The PDK used here is ASAP7 with modified .lib files: the timing, capacitance and power values were changed, while the .lef, .gds and wire RC files are unchanged. All results below are for the modified .lib, and differ from what the original PDK gives.

## src/rtl/vram_arbiter.sv

```systemverilog
// Single-port VRAM arbiter: the PPU always wins the RAM, and CPU accesses wait in an
// in-order FIFO until a cycle the PPU leaves idle.
module vram_arbiter #(
  parameter int DEPTH        = 4,
  parameter int ADDR_W       = 14,
  parameter int DATA_W       = 8,
  parameter int STARVE_LIMIT = 16
) (
  input  logic                    clock,
  input  logic                    reset,
  input  logic                    ppu_req,
  input  logic [ADDR_W-1:0]       ppu_addr,
  output logic [DATA_W-1:0]       ppu_rdata,
  output logic                    ppu_rvalid,
  input  logic                    cpu_req,
  input  logic                    cpu_we,
  input  logic [ADDR_W-1:0]       cpu_addr,
  input  logic [DATA_W-1:0]       cpu_wdata,
  output logic                    cpu_ready,
  output logic [DATA_W-1:0]       cpu_rdata,
  output logic                    cpu_rvalid,
  output logic [ADDR_W-1:0]       mem_addr,
  output logic                    mem_we,
  output logic [DATA_W-1:0]       mem_wdata,
  input  logic [DATA_W-1:0]       mem_rdata,
  output logic [$clog2(DEPTH):0]  fifo_count,
  output logic                    starve
);

  localparam int PTR_W = $clog2(DEPTH);
  localparam int CNT_W = PTR_W + 1;
  localparam int SC_W  = $clog2(STARVE_LIMIT + 1);

  localparam logic [PTR_W-1:0] PTR_ONE  = PTR_W'(1'b1);
  localparam logic [CNT_W-1:0] CNT_ONE  = CNT_W'(1'b1);
  localparam logic [CNT_W-1:0] CNT_ZERO = CNT_W'(1'b0);
  localparam logic [CNT_W-1:0] CNT_FULL = CNT_W'(DEPTH);
  localparam logic [SC_W-1:0]  SC_ONE   = SC_W'(1'b1);
  localparam logic [SC_W-1:0]  SC_MAX   = SC_W'(STARVE_LIMIT);

  logic [ADDR_W-1:0] r_q_addr [DEPTH];
  logic [DATA_W-1:0] r_q_data [DEPTH];
  logic              r_q_we   [DEPTH];

  logic [PTR_W-1:0]  r_wr_ptr;
  logic [PTR_W-1:0]  r_rd_ptr;
  logic [CNT_W-1:0]  r_count;
  logic [SC_W-1:0]   r_starve_cnt;
  logic              r_ppu_rvalid;
  logic              r_cpu_rvalid;

  logic              w_ready;
  logic              w_empty;
  logic              w_push;
  logic              w_ppu_grant;
  logic              w_pop;
  logic              w_cpu_rd_issue;
  logic [ADDR_W-1:0] w_head_addr;
  logic [DATA_W-1:0] w_head_data;
  logic              w_head_we;

  assign w_ready     = (r_count != CNT_FULL);
  assign w_empty     = (r_count == CNT_ZERO);
  assign w_push      = cpu_req & w_ready;
  assign w_head_addr = r_q_addr[r_rd_ptr];
  assign w_head_data = r_q_data[r_rd_ptr];
  assign w_head_we   = r_q_we[r_rd_ptr];

  // Grant decision: the PPU is never delayed, the FIFO head only takes idle cycles.
  // Nothing is granted while reset is held, so a reset cycle never touches the RAM.
  always_comb begin
    w_ppu_grant    = 1'b0;
    w_pop          = 1'b0;
    w_cpu_rd_issue = 1'b0;
    mem_addr       = {ADDR_W{1'b0}};
    mem_we         = 1'b0;
    mem_wdata      = {DATA_W{1'b0}};
    if (reset) begin
      w_ppu_grant = 1'b0;
    end else if (ppu_req) begin
      w_ppu_grant = 1'b1;
      mem_addr    = ppu_addr;
    end else if (!w_empty) begin
      w_pop          = 1'b1;
      w_cpu_rd_issue = ~w_head_we;
      mem_addr       = w_head_addr;
      mem_we         = w_head_we;
      mem_wdata      = w_head_data;
    end else begin
      w_pop = 1'b0;
    end
  end

  // FIFO payload storage; contents are don't-care until the count covers them.
  always_ff @(posedge clock) begin
    if (w_push) begin
      r_q_addr[r_wr_ptr] <= cpu_addr;
      r_q_data[r_wr_ptr] <= cpu_wdata;
      r_q_we[r_wr_ptr]   <= cpu_we;
    end
  end

  // FIFO pointers and occupancy; pointers wrap naturally because DEPTH is a power of two.
  always_ff @(posedge clock) begin
    if (reset) begin
      r_wr_ptr <= {PTR_W{1'b0}};
      r_rd_ptr <= {PTR_W{1'b0}};
      r_count  <= CNT_ZERO;
    end else begin
      if (w_push) begin
        r_wr_ptr <= r_wr_ptr + PTR_ONE;
      end
      if (w_pop) begin
        r_rd_ptr <= r_rd_ptr + PTR_ONE;
      end
      case ({w_push, w_pop})
        2'b10:   r_count <= r_count + CNT_ONE;
        2'b01:   r_count <= r_count - CNT_ONE;
        default: r_count <= r_count;
      endcase
    end
  end

  // Head-of-queue wait counter, saturating so starve stays asserted.
  always_ff @(posedge clock) begin
    if (reset || w_empty || w_pop) begin
      r_starve_cnt <= {SC_W{1'b0}};
    end else if (r_starve_cnt != SC_MAX) begin
      r_starve_cnt <= r_starve_cnt + SC_ONE;
    end
  end

  // Read-valid flags line up with the one-cycle RAM latency.
  always_ff @(posedge clock) begin
    if (reset) begin
      r_ppu_rvalid <= 1'b0;
      r_cpu_rvalid <= 1'b0;
    end else begin
      r_ppu_rvalid <= w_ppu_grant;
      r_cpu_rvalid <= w_cpu_rd_issue;
    end
  end

  // Masking with reset kills the pulse of a read that was in flight when reset arrived.
  assign ppu_rvalid = r_ppu_rvalid & ~reset;
  assign cpu_rvalid = r_cpu_rvalid & ~reset;
  assign ppu_rdata  = mem_rdata;
  assign cpu_rdata  = mem_rdata;
  assign cpu_ready  = w_ready;
  assign fifo_count = r_count;
  assign starve     = (r_starve_cnt == SC_MAX);

endmodule

```

## config.mk

```make
export PLATFORM = asap7
export DESIGN_NAME = vram_arbiter
export DESIGN_NICKNAME = d
export VERILOG_FILES = /design/src/rtl/vram_arbiter.sv
export SDC_FILE = /design/constraint.sdc
export NUM_CORES = 1
export LEC_CHECK = 0
export BUFFER_PORTS_ARGS = -buffer_cell BUFx2_ASAP7_75t_R
export CORE_MARGIN = 2.5
export CORE_UTILIZATION = 37
export CORNER = TC
export DETAILED_ROUTE_END_ITERATION = 6
export PLACE_DENSITY_LB_ADDON = 0.1
export SYNTH_ARGS = -nofsm -noshare
export SYNTH_HDL_FRONTEND = slang
export SYNTH_SLANG_ARGS = --single-unit
export TC_NLDM_LIB_FILES = /design/modified/asap7sc7p5t_AO_RVT_TT_nldm_211120.lib /design/modified/asap7sc7p5t_INVBUF_RVT_TT_nldm_220122.lib /design/modified/asap7sc7p5t_OA_RVT_TT_nldm_211120.lib /design/modified/asap7sc7p5t_SIMPLE_RVT_TT_nldm_211120.lib /design/modified/asap7sc7p5t_SEQ_RVT_TT_nldm_220123.lib
export TNS_END_PERCENT = 10
```

## constraint.sdc

```tcl
# times in ps, capacitances in fF
create_clock -name clock -period 320 [get_ports clock]
set_input_delay 32 -clock clock [delete_from_list [all_inputs] [get_ports clock]]
set_output_delay 32 -clock clock [all_outputs]
set_load 2 [all_outputs]
```

## asap7_excerpts/config.mk

```make
# From asap7/config.mk (excerpt)
# The design's config.mk overrides what is set with ?=.
export DONT_USE_CELLS          = *x1p*_ASAP7* *xp*_ASAP7*
export DONT_USE_CELLS          += SDF* ICG*
export MIN_ROUTING_LAYER       ?= M2
export MIN_CLK_ROUTING_LAYER   ?= M4
export MAX_ROUTING_LAYER       ?= M7
```

## asap7_excerpts/tech.lef

```lef
# From asap7/lef/asap7_tech_1x_201209.lef (excerpt)
LAYER M1
  TYPE ROUTING ;
  DIRECTION VERTICAL ;
  PITCH 0.036 ;
  WIDTH 0.018 ;
END M1
LAYER M2
  TYPE ROUTING ;
  DIRECTION HORIZONTAL ;
  WIDTH 0.018 ;
  PITCH 0.045 0.036 ;
END M2
LAYER M3
  TYPE ROUTING ;
  DIRECTION VERTICAL ;
  PITCH 0.036 ;
  WIDTH 0.018 ;
END M3
LAYER M4
  TYPE ROUTING ;
  DIRECTION HORIZONTAL ;
  PITCH 0.048 ;
  WIDTH 0.024 ;
END M4
LAYER M5
  TYPE ROUTING ;
  DIRECTION VERTICAL ;
  PITCH 0.048 ;
  WIDTH 0.024 ;
END M5
LAYER M6
  TYPE ROUTING ;
  DIRECTION HORIZONTAL ;
  PITCH 0.064 ;
  WIDTH 0.032 ;
END M6
LAYER M7
  TYPE ROUTING ;
  DIRECTION VERTICAL ;
  PITCH 0.064 ;
  WIDTH 0.032 ;
  TYPE ROUTING ;
  DIRECTION VERTICAL ;
END M7
# From asap7/lef/asap7sc7p5t_28_R_1x_220121a.lef (excerpt)
SITE asap7sc7p5t
  CLASS CORE ;
  SIZE 0.054 BY 0.270 ;
END asap7sc7p5t
```

## asap7_excerpts/setRC.tcl

```tcl
# From asap7/setRC.tcl (excerpt)
# Resistance in kohm and capacitance in fF, per um of wire. Final timing uses extracted values instead.
set_layer_rc -layer M2 -resistance 4.62311E-02 -capacitance 1.84542E-01
set_layer_rc -layer M3 -resistance 3.63251E-02 -capacitance 1.53955E-01
set_layer_rc -layer M4 -resistance 2.03083E-02 -capacitance 1.89434E-01
set_layer_rc -layer M5 -resistance 1.93005E-02 -capacitance 1.71593E-01
set_layer_rc -layer M6 -resistance 1.18619E-02 -capacitance 1.76146E-01
set_layer_rc -layer M7 -resistance 1.25311E-02 -capacitance 1.47030E-01
set_wire_rc -signal -resistance 3.23151E-02 -capacitance 1.73323E-01
set_wire_rc -clock -resistance 5.13971E-02 -capacitance 1.44549E-01
```

## asap7_excerpts/modified/cells.lib

```liberty
/* Modified .lib (not the original ASAP7 values) */
/* An excerpt, not the whole library; the values are the modified ones that the flow read. Cells:
   for some kinds of gate, the type with the most instances after synthesis. It also covers part of
   the worst setup path after layout. Some of that path's arcs have their delay table, with only the
   index points near the path's slews and loads. Where several tables fit an arc's edges, the
   slowest sets its delay; tables that set no delay on this path are left out. Further tables are
   examples, with their first few index points only. All files have the units and conditions of the
   first. Everything else is left out. */
/* /design/modified/asap7sc7p5t_AO_RVT_TT_nldm_211120.lib (modified) */
library (asap7sc7p5t_AO_RVT_TT_nldm_211120) {
  delay_model : table_lookup;
  capacitive_load_unit (1,ff);
  leakage_power_unit : "1pW";
  time_unit : "1ps";
  voltage_unit : "1V";
  nom_voltage : 0.7;
  lu_table_template (delay_template_7x7_x1) {
    variable_1 : input_net_transition;
    variable_2 : total_output_net_capacitance;
  }
  power_lut_template (power_template_7x7_x1) {
    variable_1 : input_transition_time;
    variable_2 : total_output_net_capacitance;
  }
  cell (AO21x1_ASAP7_75t_R) {
    area : 0.08748;
    pin (Y) {
      direction : output;
      function : "(A1 * A2) + (B)";
      max_capacitance : 46.08;
      timing () {
        related_pin : "B";
        timing_sense : positive_unate;
        timing_type : combinational;
        when : "(!A1 * A2)";
        cell_rise (delay_template_7x7_x1) {
          index_1 ("5, 10");
          index_2 ("0.72, 1.44");
          values ( \
            "8.8009, 10.7751", \
            "9.92934, 11.9074" \
          );
        }
      }
    }
    pin (A1) {
      direction : input;
      capacitance : 0.489302;
      rise_capacitance : 0.489302;
      fall_capacitance : 0.481782;
    }
    pin (A2) {
      direction : input;
      capacitance : 0.501618;
      rise_capacitance : 0.501618;
      fall_capacitance : 0.501257;
    }
    pin (B) {
      direction : input;
      capacitance : 0.502249;
      rise_capacitance : 0.496769;
      fall_capacitance : 0.502249;
    }
  }
  cell (AO21x2_ASAP7_75t_R) {
    area : 0.10206;
    leakage_power () {
      value : 186.877;
    }
    pin (Y) {
      direction : output;
      function : "(A1 * A2) + (B)";
      max_capacitance : 92.16;
      internal_power () {
        related_pin : "B";
        when : "(!A1 * !A2)";
        rise_power (power_template_7x7_x1) {
          index_1 ("5, 10");
          index_2 ("1.44, 2.88, 5.76");
          values ( \
            "0.223076, 0.234181, 0.244126", \
            "0.218319, 0.228904, 0.239315" \
          );
        }
      }
    }
    pin (A1) {
      direction : input;
      capacitance : 0.489578;
      rise_capacitance : 0.489578;
      fall_capacitance : 0.482914;
    }
    pin (A2) {
      direction : input;
      capacitance : 0.503184;
      rise_capacitance : 0.503184;
      fall_capacitance : 0.50283;
    }
    pin (B) {
      direction : input;
      capacitance : 0.503752;
      rise_capacitance : 0.497381;
      fall_capacitance : 0.503752;
    }
  }
}
/* /design/modified/asap7sc7p5t_INVBUF_RVT_TT_nldm_220122.lib (modified) */
library (asap7sc7p5t_INVBUF_RVT_TT_nldm_211120) {
  lu_table_template (delay_template_7x7_x1) {
    variable_1 : input_net_transition;
    variable_2 : total_output_net_capacitance;
  }
  cell (BUFx2_ASAP7_75t_R) {
    area : 0.0729;
    leakage_power () {
      value : 253.752;
    }
    pin (Y) {
      direction : output;
      function : "A";
      max_capacitance : 92.16;
      timing () {
        related_pin : "A";
        timing_sense : positive_unate;
        timing_type : combinational;
        cell_rise (delay_template_7x7_x1) {
          index_1 ("5, 10, 20");
          index_2 ("1.44, 2.88, 5.76");
          values ( \
            "13.1971, 15.7809, 20.437", \
            "14.5824, 17.1119, 21.8533", \
            "17.0999, 19.6466, 24.282" \
          );
        }
      }
    }
    pin (A) {
      direction : input;
      capacitance : 0.566336;
      rise_capacitance : 0.566336;
      fall_capacitance : 0.566284;
    }
  }
  cell (INVx1_ASAP7_75t_R) {
    area : 0.04374;
    leakage_power () {
      value : 49.1124;
    }
    pin (Y) {
      direction : output;
      function : "!A";
      max_capacitance : 46.08;
      timing () {
        related_pin : "A";
        timing_sense : negative_unate;
        timing_type : combinational;
        cell_rise (delay_template_7x7_x1) {
          index_1 ("5, 10");
          index_2 ("0.72, 1.44, 2.88");
          values ( \
            "5.59479, 7.97141, 12.6162", \
            "7.04648, 9.40888, 14.0234" \
          );
        }
      }
    }
    pin (A) {
      direction : input;
      capacitance : 0.619928;
      rise_capacitance : 0.619928;
      fall_capacitance : 0.619647;
    }
  }
}
/* /design/modified/asap7sc7p5t_OA_RVT_TT_nldm_211120.lib (modified) */
library (asap7sc7p5t_OA_RVT_TT_nldm_211120) {
  lu_table_template (delay_template_7x7_x1) {
    variable_1 : input_net_transition;
    variable_2 : total_output_net_capacitance;
  }
  power_lut_template (power_template_7x7_x1) {
    variable_1 : input_transition_time;
    variable_2 : total_output_net_capacitance;
  }
  cell (OA211x2_ASAP7_75t_R) {
    area : 0.11664;
    leakage_power () {
      value : 272.527;
    }
    pin (Y) {
      direction : output;
      function : "(A1 * B * C) + (A2 * B * C)";
      max_capacitance : 92.16;
      timing () {
        related_pin : "A2";
        timing_sense : positive_unate;
        timing_type : combinational;
        cell_rise (delay_template_7x7_x1) {
          index_1 ("10, 20, 40");
          index_2 ("11.52, 23.04, 46.08");
          values ( \
            "30.6102, 44.7203, 72.5528", \
            "32.4922, 46.602, 74.4322", \
            "35.8935, 49.9591, 77.7915" \
          );
        }
      }
      internal_power () {
        related_pin : "C";
        when : "(!A1 * A2 * B)";
        rise_power (power_template_7x7_x1) {
          index_1 ("5, 10");
          index_2 ("1.44, 2.88, 5.76");
          values ( \
            "0.202521, 0.209173, 0.217672", \
            "0.200399, 0.207201, 0.216285" \
          );
        }
      }
    }
    pin (A1) {
      direction : input;
      capacitance : 0.517378;
      rise_capacitance : 0.51211;
      fall_capacitance : 0.517378;
    }
    pin (A2) {
      direction : input;
      capacitance : 0.547922;
      rise_capacitance : 0.54765;
      fall_capacitance : 0.547922;
    }
    pin (B) {
      direction : input;
      capacitance : 0.417441;
      rise_capacitance : 0.417441;
      fall_capacitance : 0.410802;
    }
    pin (C) {
      direction : input;
      capacitance : 0.428721;
      rise_capacitance : 0.428721;
      fall_capacitance : 0.419607;
    }
  }
  cell (OA21x2_ASAP7_75t_R) {
    area : 0.10206;
    pin (Y) {
      direction : output;
      function : "(A1 * B) + (A2 * B)";
      max_capacitance : 92.16;
      timing () {
        related_pin : "B";
        timing_sense : positive_unate;
        timing_type : combinational;
        when : "(A1 * !A2)";
        cell_rise (delay_template_7x7_x1) {
          index_1 ("40, 80, 160, 320");
          index_2 ("1.44, 2.88");
          values ( \
            "17.8701, 20.136", \
            "21.5895, 23.9172", \
            "26.7866, 29.2245", \
            "33.6441, 36.3345" \
          );
        }
      }
    }
    pin (A1) {
      direction : input;
      capacitance : 0.587965;
      rise_capacitance : 0.579974;
      fall_capacitance : 0.587965;
    }
    pin (A2) {
      direction : input;
      capacitance : 0.619984;
      rise_capacitance : 0.618959;
      fall_capacitance : 0.619984;
    }
    pin (B) {
      direction : input;
      capacitance : 0.607013;
      rise_capacitance : 0.607013;
      fall_capacitance : 0.599018;
    }
  }
}
/* /design/modified/asap7sc7p5t_SIMPLE_RVT_TT_nldm_211120.lib (modified) */
library (asap7sc7p5t_SIMPLE_RVT_TT_nldm_211120) {
  lu_table_template (delay_template_7x7_x1) {
    variable_1 : input_net_transition;
    variable_2 : total_output_net_capacitance;
  }
  cell (AND3x1_ASAP7_75t_R) {
    area : 0.08748;
    leakage_power () {
      value : 155.17;
    }
    pin (Y) {
      direction : output;
      function : "(A * B * C)";
      max_capacitance : 46.08;
      timing () {
        related_pin : "A";
        timing_sense : positive_unate;
        timing_type : combinational;
        cell_rise (delay_template_7x7_x1) {
          index_1 ("5, 10, 20");
          index_2 ("0.72, 1.44");
          values ( \
            "16.2084, 19.0073", \
            "17.1673, 20.0012", \
            "19.2882, 22.0407" \
          );
        }
      }
    }
    pin (A) {
      direction : input;
      capacitance : 0.572062;
      rise_capacitance : 0.571429;
      fall_capacitance : 0.572062;
    }
    pin (B) {
      direction : input;
      capacitance : 0.536425;
      rise_capacitance : 0.536425;
      fall_capacitance : 0.524868;
    }
    pin (C) {
      direction : input;
      capacitance : 0.535721;
      rise_capacitance : 0.535721;
      fall_capacitance : 0.523099;
    }
  }
  cell (NAND2x1_ASAP7_75t_R) {
    area : 0.08748;
    leakage_power () {
      value : 143.24;
    }
    pin (Y) {
      direction : output;
      function : "(!A) + (!B)";
      max_capacitance : 46.08;
    }
    pin (A) {
      direction : input;
      capacitance : 1.0793;
      rise_capacitance : 1.0793;
      fall_capacitance : 1.03983;
    }
    pin (B) {
      direction : input;
      capacitance : 1.07946;
      rise_capacitance : 1.07784;
      fall_capacitance : 1.07946;
    }
  }
  cell (NAND2x2_ASAP7_75t_R) {
    area : 0.1458;
    pin (Y) {
      direction : output;
      function : "(!A) + (!B)";
      max_capacitance : 92.16;
      timing () {
        related_pin : "A";
        timing_sense : negative_unate;
        timing_type : combinational;
        cell_rise (delay_template_7x7_x1) {
          index_1 ("40, 80, 160");
          index_2 ("1.44, 2.88, 5.76");
          values ( \
            "14.6214, 17.4455, 22.1394", \
            "19.9431, 23.9301, 30.2539", \
            "27.7534, 33.0712, 41.6719" \
          );
        }
      }
    }
    pin (A) {
      direction : input;
      capacitance : 2.09503;
      rise_capacitance : 2.09503;
      fall_capacitance : 2.01382;
    }
    pin (B) {
      direction : input;
      capacitance : 2.22308;
      rise_capacitance : 2.22157;
      fall_capacitance : 2.22308;
    }
  }
  cell (NOR2x1_ASAP7_75t_R) {
    area : 0.08748;
    leakage_power () {
      value : 132.942;
    }
    pin (Y) {
      direction : output;
      function : "(!A * !B)";
      max_capacitance : 46.08;
      timing () {
        related_pin : "A";
        timing_sense : negative_unate;
        timing_type : combinational;
        cell_rise (delay_template_7x7_x1) {
          index_1 ("5, 10, 20");
          index_2 ("0.72, 1.44, 2.88");
          values ( \
            "4.74803, 6.18335, 9.01095", \
            "5.51725, 6.9639, 9.8062", \
            "6.73855, 8.3483, 11.2058" \
          );
        }
      }
    }
    pin (A) {
      direction : input;
      capacitance : 1.22166;
      rise_capacitance : 1.17577;
      fall_capacitance : 1.22166;
    }
    pin (B) {
      direction : input;
      capacitance : 1.24096;
      rise_capacitance : 1.24096;
      fall_capacitance : 1.23795;
    }
  }
  cell (OR3x1_ASAP7_75t_R) {
    area : 0.08748;
    leakage_power () {
      value : 103.726;
    }
    pin (Y) {
      direction : output;
      function : "(A) + (B) + (C)";
      max_capacitance : 46.08;
      timing () {
        related_pin : "A";
        timing_sense : positive_unate;
        timing_type : combinational;
        cell_rise (delay_template_7x7_x1) {
          index_1 ("5, 10, 20");
          index_2 ("0.72, 1.44, 2.88");
          values ( \
            "11.7081, 14.4012, 19.519", \
            "13.1828, 15.8707, 20.9966", \
            "15.7128, 18.4072, 23.5388" \
          );
        }
      }
    }
    pin (A) {
      direction : input;
      capacitance : 0.709811;
      rise_capacitance : 0.709811;
      fall_capacitance : 0.707294;
    }
    pin (B) {
      direction : input;
      capacitance : 0.663674;
      rise_capacitance : 0.650092;
      fall_capacitance : 0.663674;
    }
    pin (C) {
      direction : input;
      capacitance : 0.664018;
      rise_capacitance : 0.649168;
      fall_capacitance : 0.664018;
    }
  }
  cell (XOR2x2_ASAP7_75t_R) {
    area : 0.16038;
    leakage_power () {
      value : 294.333;
    }
    pin (Y) {
      direction : output;
      function : "(A * !B) + (!A * B)";
      max_capacitance : 92.16;
      timing () {
        related_pin : "A";
        timing_sense : positive_unate;
        timing_type : combinational;
        when : "!B";
        cell_rise (delay_template_7x7_x1) {
          index_1 ("5, 10");
          index_2 ("1.44, 2.88, 5.76");
          values ( \
            "13.8864, 16.2415, 20.2777", \
            "14.6136, 16.967, 21.0032" \
          );
        }
      }
    }
    pin (A) {
      direction : input;
      capacitance : 1.14184;
      rise_capacitance : 1.04054;
      fall_capacitance : 1.14184;
    }
    pin (B) {
      direction : input;
      capacitance : 1.20532;
      rise_capacitance : 1.20532;
      fall_capacitance : 1.19578;
    }
  }
}
/* /design/modified/asap7sc7p5t_SEQ_RVT_TT_nldm_220123.lib (modified) */
library (asap7sc7p5t_SEQ_RVT_TT_nldm_220123) {
  lu_table_template (delay_template_7x7) {
    variable_1 : input_net_transition;
    variable_2 : total_output_net_capacitance;
  }
  power_lut_template (passive_power_template_7x1) {
    variable_1 : input_transition_time;
  }
  cell (DFFHQNx1_ASAP7_75t_R) {
    area : 0.2916;
    leakage_power () {
      value : 415.824;
    }
    pin (QN) {
      direction : output;
      function : "IQN";
      max_capacitance : 46.08;
      timing () {
        related_pin : "CLK";
        timing_sense : non_unate;
        timing_type : rising_edge;
        cell_fall (delay_template_7x7) {
          index_1 ("20, 40");
          index_2 ("5.76, 11.52, 23.04");
          values ( \
            "52.705, 66.9423, 93.2749", \
            "56.5897, 70.8375, 97.163" \
          );
        }
      }
    }
    pin (CLK) {
      direction : input;
      capacitance : 0.50322;
      rise_capacitance : 0.502935;
      fall_capacitance : 0.50322;
      internal_power () {
        when : "(!D * !QN)";
        fall_power (passive_power_template_7x1) {
          index_1 ("5, 10, 20");
          values ( \
            "0.579575, 0.576109, 0.570151" \
          );
        }
      }
    }
    pin (D) {
      direction : input;
      capacitance : 0.592351;
      rise_capacitance : 0.592351;
      fall_capacitance : 0.589048;
    }
    ff (IQN,IQNN) {
      clocked_on : "CLK";
      next_state : "!D";
    }
  }
}
```

The following results are with the modified .lib, not the original.
# Yosys cells after proc, flatten, opt, wreduce, memory -nomap -nowiden
# Memory sizes are Yosys's and may differ from the RTL's. A register that Yosys moved wholly into a read port is not among the register bits.
# Cells that the tools add are included.
# totals
reg_bits,14
ramBits,92
input_bits,49
out_inout_bits,46
elab_cells,51
mem_count,3
# classes
n_addsub,5
n_eq_ne,5
n_mux,22
n_bitwise,5
reduce_logical,5
# memory_table
name,depth,width,read_ports,rd_clocked_by_memory_dff,write_ports,line,rtl
r_q_addr,4,14,1,1,1,41,logic [ADDR_W-1:0] r_q_addr [DEPTH];
r_q_data,4,8,1,1,1,42,logic [DATA_W-1:0] r_q_data [DEPTH];
r_q_we,4,1,1,1,1,43,logic r_q_we [DEPTH];
# op_table
cell,n
$mux W14,3
$mux W8,3
$mux W2,6
$mux W1,9
$pmux W3 S2,1
$add A5 B1 Y5 const B,1
$eq A5 B5 Y1 const B,1
$ne A5 B5 Y1 const B,1
$add A2 B1 Y2 const B,2
$add A3 B1 Y3 const B,1
$and A1 B1 Y1,3
$logic_not A3 Y1,1
$ne A3 B3 Y1 const B,1
$reduce_or A3 Y1,1
$sub A3 B1 Y3 const B,1
$eq A2 B1 Y1 const B,1
$eq A2 B2 Y1 const B,1
$logic_or A1 B1 Y1,2
$not A1 Y1,2
$reduce_bool A2 Y1,1

# Logic depth before layout (Yosys ltp)
# depth
depth_word,6
ltp_mapped,7
depth_no_buf,4

# Worst setup path before layout
# Ideal clock, no wire load.
# synth_timing
kind,register to output
start,register r_count[1] (netlist: fifo_count[1])
end,output port mem_we
arrival_ps,133.6
t_required_ps,288.0
setup_slack_ps,154.4
stages_incl_launch_ff,6
n_path_buf,2
cell_sequence,DFFHQNx1 > NAND2x2 > OA211x2 > BUFx6f > BUFx4f > AND2x2
# synth_between
elab_chain_cells,4
# synth_lines
element,line,rtl
from (decl),47,logic [CNT_W-1:0] r_count;
from (signal assigned),117,2'b10: r_count <= r_count + CNT_ONE;
from (signal assigned),118,2'b01: r_count <= r_count - CNT_ONE;
from (signal assigned),119,default: r_count <= r_count;
$logic_not A3 Y1,63,assign w_empty = (r_count == CNT_ZERO);
$mux W1,83,end else if (!w_empty) begin
$mux W1,80,end else if (ppu_req) begin
$mux W1,78,if (reset) begin
to (decl),23,"output logic mem_we,"
# No other way between the ends.

# Worst setup path in the final report
# layout_timing
start,register r_count[0] (netlist: fifo_count[0])
end,output port mem_addr[13]
# layout_between
elab_chain_cells,4
# layout_lines
element,line,rtl
$logic_not A3 Y1,63,
$mux W14,83,
$mux W14,80,
$mux W14,78,
to (decl),22,"output logic [ADDR_W-1:0] mem_addr,"
# No other way between the ends.

# Use of the excerpt's cells after synthesis
# synth_cells_by_type
lib_cell,n,area_um2
DFFHQNx1,108,31.493
INVx1,79,3.455
AO21x2,57,5.817
OA211x2,52,6.065
AND3x1,52,4.549
NOR2x1,52,4.549
AO21x1,51,4.461
NAND2x1,47,4.112
BUFx2,35,2.552
OA21x2,29,2.960
OR3x1,4,0.350
NAND2x2,3,0.437
XOR2x2,2,0.321
other types (14),49,6.546
total,620,77.668

# Worst setup path after layout, arc by arc
# Extracted parasitics: loads include the wires, and delays are computed at the effective capacitance, not at the whole load.
# layout_path_start
kind,register to output
launch_clock_arrival_ps,50.8
# layout_arcs
lib_cell,pins,edges,wire_delay_in_ps,input_transition_ps,fanout,output_load_fF,arc_delay_ps
DFFHQNx1,CLK -> QN,rise -> fall,0.0,23.3,9,8.96,60.5
NAND2x2,A -> Y,fall -> rise,1.2,54.0,7,5.11,23.6
OA211x2,A2 -> Y,rise -> rise,0.3,26.9,29,28.40,51.0
OA21x2,B -> Y,rise -> rise,5.8,87.6,1,1.45,22.0
AO21x1,B -> Y,rise -> rise,0.4,8.5,1,0.61,9.3
BUFx2,A -> Y,rise -> rise,0.0,6.9,1,2.31,15.2
# layout_capture
arrival_ps,240.4
t_required_ps,288.0
setup_slack_ps,47.6

The following results are with the modified .lib, not the original.
==> run metrics <==
status completed; final setup violation count 0; WHS Endpoint r_wr_ptr[1]; #FFs+latches synth 108; ANT nets after route 0; syn nets 669; Startpoint Class flip-flop; Cells after Synth 620; Synth Flop Type DFFHQNx1; FF-to-FF End r_q_addr[0][6]; hold_sp reset; drt wl/cell 2.18 um; ys async rst share 0; first-pass GRT wire length 2600 um; R2R depth 3; final core occ 0.411; DRT iter0 DRCs 70; TritonRoute pass-1 iters 4; I/O pin count 95; Min Clock Period, post-route 272 ps; M2 WL 740 um; worst hold path depth 3; max incr delay on CP 61 ps; Worst EP arrival 240 ps; largest net degree at the start of global routing 65; DRC 0; commonest non-fill, non-tap cell in the layout DFFHQNx1; worst reg2reg startpoint fifo_count[0]; CP Class flip-flop to output port; Pwr Density 15400 nW/um2; TritonCTS clock tree done; P&R area growth vs syn 7.08%; slowest cell on the critical path DFFHQNx1; clock-pin slew on the worst setup and hold paths 25 ps; worst reg-to-reg setup slack 105 ps; Overflow after GRT 0; peak supply drop 4020 uV; post-synthesis sequential area ratio 0.405; CP max FO 29; Avg Cell Area, Syn 0.125 um2; Max Clock Skew 3.73 ps; post_cts resized 0; Fin. Hold Viols 0; crit-path leading delay family compound AO/OA/AOI/OAI gates; total core area 202 um2; Sink Count 108; Max Fclk 3.67 GHz; GRT Total Usage 0.0535; WL M4 115 um; setup TNS 0 ps; port buffer count 70; slew of the pin with the lowest slew margin 161 ps; Hold Crit Class input port to flip-flop; number of global-route vias before repair 4785; slew margin rel. 0.496; vias per cell 6.73; Skew-Pair Late Insertion Delay 51 ps; M3 wire len 774 um; Initial Utilization 0.384; CP required 288 ps; Pwr Total 1.28 mW; Die Ht 19.5 um; count of cell types in the netlist 27; die span in x 19.5 um; RSZ-0062 raised after global routing false; # H-tree levels 3; CP Capture Type output port; Via Count 5236; area of the mapped netlist 77.7 um2; critical path buffer and inverter count 1; detailed placement HPWL 1080 um; Max-Cap Viols 0; CTS buffer count 9; Max clock buf depth 2; die area 380 um2; most frequent cells in the layout DFFHQNx1, BUFx2, INVx1; antenna fix cells 0; number of core rows 52; placer congestion estimate 0.508; clock root cell BUFx4; fill cell count 1067; Final nets 718; Pins Over Slew Limit 0; P_leak 116 nW; crit-path cells NAND2x2 -> OA211x2 -> OA21x2 -> AO21x1 -> BUFx2; Final period util 0.851; layout cell share with drive strength beyond 1 0.404; final WL 1690 um; Yosys Warn Count 1
## timing repair
item / in CTS / in global routing
setup buffers: 0 / 0
hold buffers: 24 / 0
endpoints found under the hold margin: 47 / 0
## worst max-delay path by stage
stage                        startpoint            to  slack [ps]  depth (start not counted)
final                     fifo_count[0]  mem_addr[13]          48                          5
after global routing      fifo_count[0]  mem_addr[12]          36                          5
after CTS                 fifo_count[0]  mem_addr[10]          45                          5
after detailed placement  fifo_count[0]  mem_addr[10]         104                          5
after global placement    fifo_count[0]  mem_addr[12]         104                          5
after floorplan           fifo_count[1]        mem_we         154                          5
## power by group
group / switching (mW) / internal, mW
logic: 0.122 / 0.219
registers: 0.0649 / 0.571
clock network: 0.137 / 0.167
## tightest hold or removal path, cell delays in order
cell	delay (ps)
BUFx2	10
BUFx2	18
AOI21x1	6
## sequential cells by signal (all words and copies together), names as in the netlist, named ones only
signal        flops
fifo_count        3
r_cpu_rvalid      1
r_ppu_rvalid      1
r_q_addr         56
r_q_data         32
r_q_we            4
r_rd_ptr          2
r_starve_cnt      5
r_wr_ptr          2
## synthesized netlist by cell type (2+ instances only)
library cell / number / area share
NAND2x1: 47 / 0.053
AO21x2: 57 / 0.075
BUFx2: 35 / 0.033
OR3x1: 4 / 0.0045
AO21x1: 51 / 0.057
NAND2x2: 3 / 0.0056
BUFx6f: 18 / 0.034
DFFHQNx1: 108 / 0.41
OAI21x1: 3 / 0.0045
BUFx3: 3 / 0.0034
OR2x2: 2 / 0.0023
BUFx12f: 5 / 0.017
INVx1: 79 / 0.044
AND3x1: 52 / 0.059
XOR2x2: 2 / 0.0041
OA21x2: 29 / 0.038
NOR2x1: 52 / 0.059
AND2x2: 7 / 0.0079
AOI21x1: 4 / 0.0060
OA211x2: 52 / 0.078
## layout make-up
cell class,count,area [um2],area share
clock buffers,14,1.68,0.0202
clock inverters,2,0.146,0.00175
inverters,81,3.59,0.0431
multi-input cells,369,35.7,0.430
flip-flops and latches,108,31.5,0.379
well taps,104,3.03,0.0365
repair buffers,100,7.49,0.0901
## through the flow
step | cell area [um2] | setup slack (ps) | hold WS, ps | cells
6_report | 83.2 | 47.6 | 3.72 | 778
4_1_cts | 83.2 | 44.9 | 2.10 | 778
2_1_floorplan | 77.7 | 154 | 27.9 | 620
3_3_place_gp | 79.6 | 104 | 43.0 | 738
5_1_grt | 83.2 | 35.6 | 0.971 | 778
3_5_place_dp | 79.6 | 104 | 43.1 | 738
## routing by layer
layer	up-vias	global-route usage	share of wire
M4	70	0.0180	0.068
M7	-	0	0
M5	6	0.0179	0.036
M3	236	0.101	0.46
M6	0	0.000315	0
M2	2798	0.124	0.44
M1	2126	-	-
## logic make-up (layout without fill, tap and decap cells)
logic type             after synthesis  after routing  share of synthesized area
flip-flops                         108            108                      0.405
AND/OR/NAND/NOR                    170            170                      0.194
AO/OA/AOI/OAI                      196            196                      0.259
buffers and inverters              143            197                      0.135
XOR/XNOR                             3              3                    0.00638
(Power assumes the default switching activity.)
